==> src/rtl/stream_xbar_pkg.sv <==
// Shared types and helpers for the stream crossbar data path and arbiter.
package stream_xbar_pkg;

    // Per-output routing state: waiting for a grant, or bound to one source.
    typedef enum logic {
        XBAR_IDLE   = 1'b0,
        XBAR_LOCKED = 1'b1
    } xbar_state_t;

    // Index width that never collapses to zero bits for tiny counts.
    function automatic int clog2_safe(input int n);
        return (n <= 2) ? 1 : $clog2(n);
    endfunction

endpackage

==> src/rtl/stream_out_fifo.sv <==
// First-word-fall-through FIFO used once per crossbar output.
module stream_out_fifo
    import stream_xbar_pkg::*;
#(
    parameter  int WIDTH = 8,
    parameter  int DEPTH = 2,
    localparam int AW    = clog2_safe(DEPTH)
)(
    input  logic             clk_i,
    input  logic             rst_i,
    input  logic             push_i,
    input  logic [WIDTH-1:0] data_i,
    input  logic             pop_i,
    output logic [WIDTH-1:0] data_o,
    output logic             full_o,
    output logic             empty_o
);

    logic [WIDTH-1:0] r_mem [DEPTH];
    logic [AW-1:0]    r_wr_ptr;
    logic [AW-1:0]    r_rd_ptr;
    logic [AW:0]      r_count;
    logic             w_wr;
    logic             w_rd;

    assign full_o  = (r_count == (AW+1)'(DEPTH));
    assign empty_o = (r_count == '0);
    assign w_wr    = push_i && !full_o;
    assign w_rd    = pop_i && !empty_o;
    assign data_o  = r_mem[r_rd_ptr];

    // Storage has no reset: stale entries are never visible because count gates them.
    always_ff @(posedge clk_i) begin
        if (w_wr) begin
            r_mem[r_wr_ptr] <= data_i;
        end
    end

    // Pointers wrap naturally because the depth is a power of two.
    always_ff @(posedge clk_i or posedge rst_i) begin
        if (rst_i) begin
            r_wr_ptr <= '0;
            r_rd_ptr <= '0;
            r_count  <= '0;
        end else begin
            if (w_wr) begin
                r_wr_ptr <= r_wr_ptr + AW'(1);
            end
            if (w_rd) begin
                r_rd_ptr <= r_rd_ptr + AW'(1);
            end
            if (w_wr && !w_rd) begin
                r_count <= r_count + (AW+1)'(1);
            end else if (w_rd && !w_wr) begin
                r_count <= r_count - (AW+1)'(1);
            end
        end
    end

endmodule

==> src/rtl/stream_xbar_datapath.sv <==
// Packet-atomic crossbar data path: each output locks to one granted source
// until that source's last beat, buffering beats in a per-output FIFO.
module stream_xbar_datapath
    import stream_xbar_pkg::*;
#(
    parameter  int T_DATA_WIDTH   = 8,
    parameter  int S_DATA_COUNT   = 2,
    parameter  int M_DATA_COUNT   = 3,
    parameter  int OUT_FIFO_DEPTH = 2,
    localparam int T_ID___WIDTH   = clog2_safe(S_DATA_COUNT),
    localparam int T_DEST_WIDTH   = clog2_safe(M_DATA_COUNT)
)(
    input  logic                                     clk_i,
    input  logic                                     rst_i,
    input  logic [S_DATA_COUNT-1:0][T_DATA_WIDTH-1:0] s_data_i,
    input  logic [S_DATA_COUNT-1:0][T_DEST_WIDTH-1:0] s_dest_i,
    input  logic [S_DATA_COUNT-1:0]                   s_last_i,
    input  logic [S_DATA_COUNT-1:0]                   s_valid_i,
    output logic [S_DATA_COUNT-1:0]                   s_ready_o,
    output logic [M_DATA_COUNT-1:0][T_DATA_WIDTH-1:0] m_data_o,
    output logic [M_DATA_COUNT-1:0][T_ID___WIDTH-1:0] m_id_o,
    output logic [M_DATA_COUNT-1:0]                   m_last_o,
    output logic [M_DATA_COUNT-1:0]                   m_valid_o,
    input  logic [M_DATA_COUNT-1:0]                   m_ready_i,
    input  logic [M_DATA_COUNT-1:0][T_ID___WIDTH-1:0] grant_i,
    input  logic [M_DATA_COUNT-1:0]                   grant_valid_i,
    output logic [M_DATA_COUNT-1:0]                   grant_ack_o
);

    localparam int FIFO_W = T_ID___WIDTH + T_DATA_WIDTH + 1;

    logic [M_DATA_COUNT-1:0]                   w_locked;
    logic [M_DATA_COUNT-1:0][T_ID___WIDTH-1:0] w_lock_id;
    logic [S_DATA_COUNT-1:0][M_DATA_COUNT-1:0] w_ready_sel;

    genvar gi, gj;
    generate
        for (gi = 0; gi < M_DATA_COUNT; gi++) begin : gen_out
            xbar_state_t       r_state;
            xbar_state_t       w_state_next;
            logic [T_ID___WIDTH-1:0] r_lock_id;
            logic              r_ack;
            logic [T_ID___WIDTH-1:0] w_grant;
            logic              w_grant_ok;
            logic              w_lock_req;
            logic              w_src_valid;
            logic              w_src_last;
            logic              w_push;
            logic              w_pop;
            logic              w_full;
            logic              w_empty;
            logic [FIFO_W-1:0] w_fifo_in;
            logic [FIFO_W-1:0] w_fifo_out;

            // A grant only counts if its source is presenting a packet aimed here.
            assign w_grant     = grant_i[gi];
            assign w_grant_ok  = (32'(w_grant) < S_DATA_COUNT);
            assign w_lock_req  = grant_valid_i[gi] && w_grant_ok && s_valid_i[w_grant]
                                 && (s_dest_i[w_grant] == T_DEST_WIDTH'(gi));
            assign w_src_valid = s_valid_i[r_lock_id];
            assign w_src_last  = s_last_i[r_lock_id];
            assign w_push      = (r_state == XBAR_LOCKED) && w_src_valid && !w_full;
            assign w_pop       = !w_empty && m_ready_i[gi];

            // Routing state register.
            always_ff @(posedge clk_i or posedge rst_i) begin
                if (rst_i) begin
                    r_state <= XBAR_IDLE;
                end else begin
                    r_state <= w_state_next;
                end
            end

            // Lock on an accepted grant; release on the pushed last beat.
            always_comb begin
                w_state_next = r_state;
                case (r_state)
                    XBAR_IDLE:   if (w_lock_req) w_state_next = XBAR_LOCKED;
                    XBAR_LOCKED: if (w_push && w_src_last) w_state_next = XBAR_IDLE;
                    default:     w_state_next = XBAR_IDLE;
                endcase
            end

            // Capture the locked source and pulse ack after the last beat is taken.
            always_ff @(posedge clk_i or posedge rst_i) begin
                if (rst_i) begin
                    r_lock_id <= '0;
                    r_ack     <= 1'b0;
                end else begin
                    r_ack <= w_push && w_src_last;
                    if ((r_state == XBAR_IDLE) && w_lock_req) begin
                        r_lock_id <= w_grant;
                    end
                end
            end

            assign w_fifo_in = {r_lock_id, s_data_i[r_lock_id], w_src_last};

            stream_out_fifo #(
                .WIDTH (FIFO_W),
                .DEPTH (OUT_FIFO_DEPTH)
            ) u_fifo (
                .clk_i   (clk_i),
                .rst_i   (rst_i),
                .push_i  (w_push),
                .data_i  (w_fifo_in),
                .pop_i   (w_pop),
                .data_o  (w_fifo_out),
                .full_o  (w_full),
                .empty_o (w_empty)
            );

            // Payload is zeroed whenever no beat is presented.
            assign m_valid_o[gi] = !w_empty;
            assign {m_id_o[gi], m_data_o[gi], m_last_o[gi]} = w_empty ? '0 : w_fifo_out;
            assign grant_ack_o[gi] = r_ack;
            assign w_locked[gi]    = (r_state == XBAR_LOCKED);
            assign w_lock_id[gi]   = r_lock_id;

            for (gj = 0; gj < S_DATA_COUNT; gj++) begin : gen_sel
                assign w_ready_sel[gj][gi] = w_locked[gi]
                                             && (r_lock_id == T_ID___WIDTH'(gj)) && !w_full;
            end
        end

        for (gj = 0; gj < S_DATA_COUNT; gj++) begin : gen_ready
            assign s_ready_o[gj] = |w_ready_sel[gj];
        end
    endgenerate

endmodule
==> config.mk <==
export PLATFORM = asap7
export DESIGN_NAME = stream_xbar_datapath
export DESIGN_NICKNAME = d
export VERILOG_FILES = /design/src/rtl/stream_xbar_pkg.sv /design/src/rtl/stream_out_fifo.sv /design/src/rtl/stream_xbar_datapath.sv
export SDC_FILE = /design/constraint.sdc
export NUM_CORES = 1
export LEC_CHECK = 0
export BUFFER_PORTS_ARGS = -buffer_cell BUFx3_ASAP7_75t_R
export CORE_ASPECT_RATIO = 1.25
export CORE_UTILIZATION = 53
export CORNER = BC
export DETAILED_ROUTE_END_ITERATION = 7
export GPL_TIMING_DRIVEN = 1
export PLACE_DENSITY_LB_ADDON = 0.08
export SKIP_CTS_REPAIR_TIMING = 1
export SYNTH_ARGS = -nofsm -noshare
export SYNTH_HDL_FRONTEND = slang
export SYNTH_SLANG_ARGS = --single-unit
==> constraint.sdc <==
# times in ps, capacitances in fF
create_clock -name clk_i -period 160 [get_ports clk_i]
set_input_delay 16 -clock clk_i [delete_from_list [all_inputs] [get_ports clk_i]]
set_output_delay 16 -clock clk_i [all_outputs]
set_load 1 [all_outputs]
==> impl_metrics.ini, run 1 <==
[run_status]
status = complete, but fails checks
violations = negative setup slack

[timing]
finalCritPeriodShare_pct = 127
skew_ps = 3.15
rsz0062_at_grt = true
max_freq_ghz = 4.91
worst-slew-pin-transition_ps = 54.3
drv_slew = 0
layout_min_cycle_time_ps = 204
slew_headroom_pct = 83.0
setup_viol = 97
layout_setup_ws_ps = -43.8
final_hold_viol_count = 0

[die]
initial_core_util_pct = 54.1
rows = 46
core_area_um2 = 125
die_h_um = 14.6
dieArea_um2 = 177
io_pins = 73
chipWidth_um = 12.1

[clocking]
cts_root_buf = BUFx4
cts_max_level = 3
cts_num_sinks = 81
cts_max_path_buffers = 2
clock_latency_ps = 48
cts_inserted_buffers = 9
tritoncts = built
clk_pin_slew_ps = 19

[finish]
drive_above_1_share_pct = 43.5
syn2layout_area_growth_pct = 27.8
fin_area_um2 = 86.3
num_antenna_cells = 0
layout.nets = 720

[critical_path]
crit_type = reg -> out
arrival_ps = 188
crit_chain = INVx2 -> BUFx3 -> AO22x2 -> AO21x1 -> BUFx3
crit_top_cell = BUFx3
setup.worst_path.end_class = output port
r2r_start = gen_out[2].r_lock_id
critPathMaxFanout = 6
max_stage_delay_ps = 60
worst_path_max_delay_cell = DFFASRHQNx1
start_kind = register
r2r_slack_ps = -16
cp.required_ps = 144
crit_path_start = gen_out[2].r_lock_id

[route]
wl_per_cell_um = 1.97
drt_iter0_markers = 133
drcViolationCount = 0
vias = 5390
ant_nets = 0
wirelength_um = 1540
vias_per_cell = 6.89
firstDrtPassIters = 4

[pwr]
ir_drop_v = 0.0212
p_total_mw = 5.64
power_density_nw_per_um2 = 65300
power.leakage_nw = 53.0

[yosys]
synth_area_um2 = 67.5
ys_warn_count = 1
syn_avg_cell_area_um2 = 0.128
ys.flop_type = DFFHQNx1
synth_seq_cells = 81
seq_area_frac_synth_pct = 37.7
ys_types = 30
syn_inst = 526
synthArstFlopShare_pct = 25.9

[global_routing]
grtUsageTotal_pct = 9.73
grt.overflow.total = 0
grt_max_degree = 24
grt_first_pass_wirelength_um = 2230
grt_pass1_vias = 4813

[run]
cap_viol_max_count = 0

[placed_design]
placed_area_um2 = 78.0
hpwlAfterDp_um = 1110
gp_congestion = 0.583
port_buffers = 72

[hold_path]
hold_class = in -> reg
min-delay-start = s_valid_i[0]
report_power, final:
part           internal [mW]  switching, mW  total, mW
registers               1.42          0.317       1.73
logic                   1.82           1.56       3.38
clock network          0.253          0.275      0.528
total                   3.49           2.15       5.64
layer usage:
layer	vias up	wire, um	GRT usage, %
M1	2114	-	-
M3	298	840	20.9
M5	0	57	3.55
M4	51	121	2.74
M6	0	0	0
M2	2927	524	20.0
M7	-	0	0
logic make-up (layout without fill, tap and decap cells):
kind of cell | after synthesis | in the layout | synth area share, %
AND/OR/NAND/NOR | 170 | 173 | 24.1
buffers and inverters | 114 | 252 | 10.2
AO/OA/AOI/OAI | 151 | 154 | 25.7
XOR/XNOR | 9 | 9 | 2.27
other | 1 | 21 | 0.0648
flip-flops | 81 | 81 | 37.7
synth_stat cells (2+ instances only):
cell / instances / area share, %
AO21x2: 4 / 0.60
XNOR2x1: 6 / 1.6
BUFx3: 10 / 1.3
NOR2x1: 3 / 0.39
OR4x1: 9 / 1.4
AND3x1: 12 / 1.6
INVx1: 68 / 4.4
AND2x4: 6 / 1.3
AOI21x1: 61 / 11
OR3x1: 15 / 1.9
OA211x2: 30 / 5.2
AO22x1: 2 / 0.39
AND2x2: 7 / 0.91
BUFx6f: 6 / 1.3
OA21x2: 37 / 5.6
XNOR2x2: 3 / 0.71
DFFHQNx1: 60 / 26
BUFx2: 30 / 3.2
AND4x1: 51 / 7.7
NAND2x1: 61 / 7.9
AND3x2: 3 / 0.45
OA31x2: 4 / 1.3
DFFASRHQNx1: 21 / 12
AO21x1: 7 / 0.91
OAI21x1: 3 / 0.52
AO221x1: 3 / 0.65
sequential cells by signal (all words and copies together), names as in the netlist:
register	flops
gen_out.r_ack	3
gen_out.u_fifo.r_rd_ptr	3
gen_out.u_fifo.r_wr_ptr	3
gen_out.r_state	3
gen_out.u_fifo.r_mem	60
gen_out.u_fifo.r_count	6
gen_out.r_lock_id	3
through the flow:
step	util [%]	hold slack (ps)	cells	setup slack [ps]	setup TNS, ps
after CTS	64.0	-20.7	724	-51.2	-1577
after global routing	69.2	-0.260	782	-51.4	-2022
final	69.2	1.11	782	-43.8	-1590
after global placement	62.5	31.4	708	-3.59	-60.2
after detailed placement	62.5	32.0	708	-5.56	-168
after floorplan	-	17.6	546	1.74	0
layout make-up:
type | instances | area, um2
Clock inverter | 3 | 0.262
Timing Repair Buffer | 168 | 15.9
Inverter | 68 | 3.03
Tap cell | 92 | 2.68
Clock buffer | 13 | 1.56
Tie cell | 21 | 0.919
Sequential cell | 81 | 25.5
Multi-Input combinational cell | 336 | 36.5
Fill cell | 661 | 38.4
worst paths after layout:
path | endpoint | cells after the start
worst max-delay path | s_ready_o[1] | 5
worst min-delay path | gen_out[2].u_fifo.r_mem[0][9] | 3
worst max register to register | gen_out[2].r_state | 6
worst min register to register | gen_out[0].u_fifo.r_mem[1][3] | 1
max in group asynchronous | gen_out[1].r_ack | 5
min in group asynchronous | gen_out[2].u_fifo.r_count[0] | 5
critical path: cells and delay by family, from the launching register on:
kind	cells	cell delay [ps]
AOI/OAI and AO/OA	2	36
buffers and inverters	3	43
DFF	1	60
cell usage in the layout (no fill, tap or decap), drive strengths merged:
cell,instances
AND2,13
AND3,15
AND4,51
AND5,1
AO21,14
AO22,2
AO221,3
AOI21,61
BUF,181
DFFASRHQN,21
DFFHQN,60
INV,71
NAND2,64
NOR2,3
NOR3,1
OA21,37
OA211,30
OA31,4
OAI21,3
OR3,15
OR4,9
OR5,1
TIEHI,21
XNOR2,9
Note: power is estimated with default switching activity, not from simulation.
==> inputs of run 2 (changes only) <==
SKIP_CTS_REPAIR_TIMING = unset   (was 1)
==> run 2 against run 1 <==
- clock skew rose by 0.30 ps
- clock-buffer cell count unchanged
- setup slack gained 7.2 ps
- cell area is 1.1% lower
- hold slack better by 1.5 ps
- the flow still finishes with violations (negative setup slack)
- non-clock buffer count decreased by 4
- die area unchanged
- sequential power barely moved
==> impl_metrics.ini, run 2 (same netlist as run 1, synthesis figures left out) <==
[finish]
drive_above_1_share_pct = 42.1
final.fill_count = 678
num_antenna_cells = 0
largestRegisters = gen_out.u_fifo.r_mem x60, gen_out.u_fifo.r_count x6
fin_area_um2 = 85.4
syn2layout_area_growth_pct = 26.4
final_cell_mix = BUFx3 (121), INVx1 (63), AOI21x1 (61)
largest_reg_flops = 60
fin_cells = 779
layout.nets = 717
largest_register = gen_out.u_fifo.r_mem
final_common_cell = BUFx3

[clocking]
cts_max_path_buffers = 2
clk_pin_slew_ps = 19
cts_inserted_buffers = 9
cts_max_level = 3
cts_num_sinks = 81
clock_latency_ps = 49
tritoncts = built
cts_root_buf = BUFx4

[route]
dr_wl_m3_um = 817
drcViolationCount = 0
vias_per_cell = 6.92
m2_length_um = 514
wl_m4_um = 126
wl_per_cell_um = 1.95
vias = 5390
wirelength_um = 1520
drt_iter0_markers = 120
firstDrtPassIters = 3
ant_nets = 0

[critical_path]
r2r_start = gen_out[2].r_lock_id
critPathMaxFanout = 3
worst_path_max_delay_cell = DFFASRHQNx1
start_kind = register
r2r_cells = 6
arrival_ps = 181
max_stage_delay_ps = 52
cp.required_ps = 144
setup.worst_path.end_class = output port
crit_type = reg -> out
crit_chain = INVx2 -> AOI21x1 -> AO22x1 -> AO21x1 -> BUFx3
reg2reg_to = gen_out[2].u_fifo.r_mem[0][6]
r2r_slack_ps = -13

[pwr]
p_int_mw = 3.44
p_sw_share_pct = 38.1
p_total_mw = 5.56
pwr-share-seq_pct = 31.1
power.leakage_nw = 52.1
power_switching_mw = 2.12
ir_drop_v = 0.0200
power_density_nw_per_um2 = 65100
clkPwrFrac_pct = 9.5
p_comb_share_pct = 59.4

[placed_design]
placed_area_um2 = 78.0
place_inst = 708
gp_congestion = 0.583
port_buffers = 72
hpwlAfterDp_um = 1110
place_ws_ps = -5.56

[timing]
rsz0062_at_grt = true
layout_min_cycle_time_ps = 197
finalCritPeriodShare_pct = 123
max_freq_ghz = 5.09
slew_headroom_pct = 81.4
layout_setup_ws_ps = -36.5
drv_slew = 0
skew_ps = 3.45
holdWs_ps = 2.62
final_hold_viol_count = 0
worst-slew-pin-transition_ps = 59.4
setup_viol = 69

[run_status]
violations = negative setup slack
status = complete, but fails checks

[global_routing]
grt_max_degree = 24
grt_first_pass_wirelength_um = 2340
grt.overflow.total = 0
grt_pass1_vias = 5019
grtUsageTotal_pct = 10.3

[die]
io_pins = 73
core_area_um2 = 125
die_h_um = 14.6
dieArea_um2 = 177
initial_core_util_pct = 54.1
rows = 46
chipWidth_um = 12.1

[hold_path]
whs_endpoint = gen_out[0].r_state
min-delay-start = grant_i[0]
hold_depth = 4
hold_class = in -> reg

[run]
cap_viol_max_count = 0
-- run 2: stage by stage --
stage	setup TNS, ps	utilization (%)
5_1_grt	-1582	68.4
2_1_floorplan	0	-
4_1_cts	-1208	66.8
6_report	-1179	68.4
3_5_place_dp	-168	62.5
3_3_place_gp	-60.2	62.5
-- run 2: per-layer routing --
| layer | vias to the layer above | GRT usage, % | share of wire [%] |
|---|---|---|---|
| M1 | 2109 | - | - |
| M3 | 303 | 22.9 | 54 |
| M6 | 0 | 0 | 0 |
| M5 | 0 | 3.38 | 3.9 |
| M2 | 2920 | 20.6 | 34 |
| M4 | 58 | 2.92 | 8.3 |
| M7 | - | 0 | 0 |
-- run 2: worst max-delay path: cells and delay by family, from the launching register on --
| kind | cells | cell delay [ps] |
|---|---|---|
| flops | 1 | 52 |
| buf+inv | 2 | 26 |
| compound gates | 3 | 52 |
-- run 2: what timing repair did --
item | CTS | global route
pin swaps | 19 | 12
endpoints found under the setup margin | 64 | 95
hold buffers | 15 | 4
endpoints found under the hold margin | 34 | 4
gates resized for setup | 24 | 11
cloned | 7 | 5
setup buffers | 13 | 12
-- run 2: power groups by stage --
stage          Clock, mW  Sequential [mW]  Combinational, mW
2_1_floorplan          0             1.74               2.20
3_3_place_gp           0             1.76               2.89
3_5_place_dp           0             1.76               2.92
4_1_cts            0.529             1.73               3.16
5_1_grt            0.549             1.75               3.43
6_report           0.528             1.73               3.30
-- run 2: layout make-up --
type,count,area [um2],area share [%]
Timing Repair Buffer,164,15.3,17.9
Clock inverter,3,0.262,0.307
Sequential cell,81,25.5,29.8
Tap cell,92,2.68,3.14
Clock buffer,13,1.56,1.83
Inverter,68,3.05,3.57
Tie cell,21,0.919,1.08
Multi-Input combinational cell,337,36.2,42.3
-- run 2: worst max path at each step --
| stage | startpoint | endpoint | cells past startpoint |
|---|---|---|---|
| 2_1_floorplan | gen_out[1].u_fifo.r_count[1] | gen_out[1].u_fifo.r_mem[0][1] | 5 |
| 3_3_place_gp | gen_out[1].r_lock_id | gen_out[1].u_fifo.r_mem[0][3] | 5 |
| 3_5_place_dp | gen_out[1].r_lock_id | gen_out[1].u_fifo.r_count[1] | 4 |
| 4_1_cts | gen_out[2].r_lock_id | s_ready_o[1] | 5 |
| 5_1_grt | gen_out[2].r_lock_id | s_ready_o[1] | 5 |
| 6_report | gen_out[1].u_fifo.r_count[1] | s_ready_o[0] | 5 |
==> inputs of run 3 (changes only) <==
CORE_UTILIZATION = 55   (was 53)
clock period = 255 ps   (was 160 ps; I/O delays follow)
==> run 3 against run 2 <==
- the run now ends clean
- cell area down 9.4%
- wire length down 17%
- global-route usage down 0.92 points
- via count down 10%
- largest cell class unchanged
- largest power group unchanged
- highest routed layer unchanged
==> impl_metrics.ini, run 3 (same netlist as run 1, synthesis figures left out) <==
[global_routing]
grt_pass1_vias = 4595
grt_max_degree = 24
grtUsageTotal_pct = 9.38
grt_first_pass_wirelength_um = 2090
grt.overflow.total = 0

[die]
rows = 45
core_area_um2 = 120
initial_core_util_pct = 56.3
die_h_um = 14.4
dieArea_um2 = 171
chipWidth_um = 11.9
io_pins = 73

[critical_path]
r2r_slack_ps = 69
arrival_ps = 215
setup.worst_path.end_class = output port
crit_type = reg -> out
reg2reg_to = gen_out[1].u_fifo.r_mem[0][7]
worst_path_max_delay_cell = DFFASRHQNx1
crit_chain = INVx1 -> AOI21x1 -> AO21x1 -> BUFx3
max_stage_delay_ps = 56
start_kind = register
cp.required_ps = 230
critPathMaxFanout = 23
crit_buf_inv = 2
r2r_start = gen_out[1].u_fifo.r_wr_ptr
r2r_cells = 4
cp_top_family = compound AO/OA/AOI/OAI gates

[run]
cap_viol_max_count = 0

[route]
wirelength_um = 1270
firstDrtPassIters = 2
vias_per_cell = 6.99
dr_wl_m3_um = 636
m2_length_um = 460
ant_nets = 0
wl_per_cell_um = 1.83
drcViolationCount = 0
vias = 4841
wl_m4_um = 115
top_layer = M5
drt_iter0_markers = 136

[finish]
fin_cells = 693
syn2layout_area_growth_pct = 14.5
multi_input_area_um2 = 35.1
num_antenna_cells = 0
final_common_cell = BUFx3
final_util_pct = 64.4
largestRegisters = gen_out.u_fifo.r_mem x60, gen_out.u_fifo.r_count x6
register_area_um2 = 25.5
largest_register = gen_out.u_fifo.r_mem
layout.nets = 633
drive_above_1_share_pct = 32.7
largest_reg_flops = 60
final_cell_mix = BUFx3 (83), INVx1 (68), AOI21x1 (61), NAND2x1 (61), DFFHQNx1 (60)
final.fill_count = 677

[clocking]
cts_num_sinks = 81
post-cts-setup-buffer-count = 0
cts_max_level = 3
cts_max_path_buffers = 2
clock_latency_ps = 47
cts_inserted_buffers = 9
clk_pin_slew_ps = 18
tritoncts = built
cts_root_buf = BUFx4

[hold_path]
hold_class = in -> reg
whs_endpoint = gen_out[0].u_fifo.r_count[0]
min-delay-start = m_ready_i[0]
hold_depth = 3

[timing]
rsz0062_at_grt = false
skew_ps = 3.32
finalCritPeriodShare_pct = 94.2
tns_ps = 0
final_hold_viol_count = 0
layout_min_cycle_time_ps = 240
slew_headroom_pct = 56.2
drv_slew = 0
setup_viol = 0
worst-slew-pin-transition_ps = 140
max_freq_ghz = 4.16

[pwr]
ir_drop_v = 0.0118
power_density_nw_per_um2 = 41600
power.leakage_nw = 44.4

[placed_design]
port_buffers = 72
place_inst = 673
hpwlAfterDp_um = 988
gp_congestion = 0.570

[run_status]
status = finished clean
-- run 3: changes by cell type in the layout (fill, tap and decap cells not counted), moves of 3 or more --
cell | previous run | this run
BUFx24 | 0 | 3
BUFx2 | 22 | 5
INVx2 | 5 | 0
AO21x2 | 7 | 4
BUFx3 | 121 | 83
NAND2x2 | 6 | 0
NAND2x1 | 58 | 61
INVx1 | 63 | 68
BUFx6f | 21 | 0
-- run 3: power by group --
group | switching, mW | total (mW) | internal, mW
registers | 0.204 | 1.09 | 0.888
logic | 0.842 | 1.67 | 0.830
clock network | 0.169 | 0.452 | 0.283
total | 1.22 | 3.22 | 2.00
-- run 3: metal layers --
metal | track usage (%) | up-vias
M5 | 3.63 | 0
M2 | 21.1 | 2581
M1 | - | 1928
M3 | 18.6 | 274
M6 | 0 | 0
M4 | 2.60 | 58
M7 | 0 | -
-- run 3: worst min-delay path: cells and delay by family --
kind                      cells  cell delay, ps
buffers and inverters         1              11
AOI/OAI and AO/OA             1              16
xor gates and xnor gates      1               7
-- run 3: per-stage QoR --
| stage | total power, mW | cell area (um2) | hold slack, ps | setup slack [ps] |
|---|---|---|---|---|
| 2_1_floorplan | 2.48 | 68.4 | 27.1 | 85.4 |
| 3_3_place_gp | 2.76 | 74.4 | 36.0 | 72.7 |
| 3_5_place_dp | 2.79 | 74.4 | 36.3 | 68.8 |
| 4_1_cts | 3.23 | 77.4 | 0.411 | 15.7 |
| 5_1_grt | 3.33 | 77.4 | 0.493 | 5.50 |
| 6_report | 3.22 | 77.4 | 1.12 | 14.7 |
-- run 3: worst max-delay path by stage --
stage,from,to,slack [ps],depth (start not counted)
floorplan,gen_out[1].u_fifo.r_count[1],s_ready_o[0],85,5
global placement,gen_out[0].u_fifo.r_count[1],s_ready_o[0],73,4
detailed placement,gen_out[0].u_fifo.r_count[1],s_ready_o[0],69,4
CTS,gen_out[0].u_fifo.r_count[1],s_ready_o[0],16,4
global route,gen_out[0].u_fifo.r_count[1],s_ready_o[0],5,4
finish,gen_out[0].u_fifo.r_count[1],s_ready_o[0],15,4
-- run 3: repair_timing --
item                      in CTS  in global routing
hold endpoints to repair       3                  0
hold buffers                   4                  0
gates resized for setup        0                  0
-- run 3: area by class of cell --
cell class	instances	share of cell area (%)
clock buffers	15	3.41
flip-flops and latches	81	32.9
clock inverters	1	0.0942
well taps	90	3.39
tie cells	21	1.19
multi-input cells	330	45.4
inverters	68	3.84
repair buffers	87	9.76
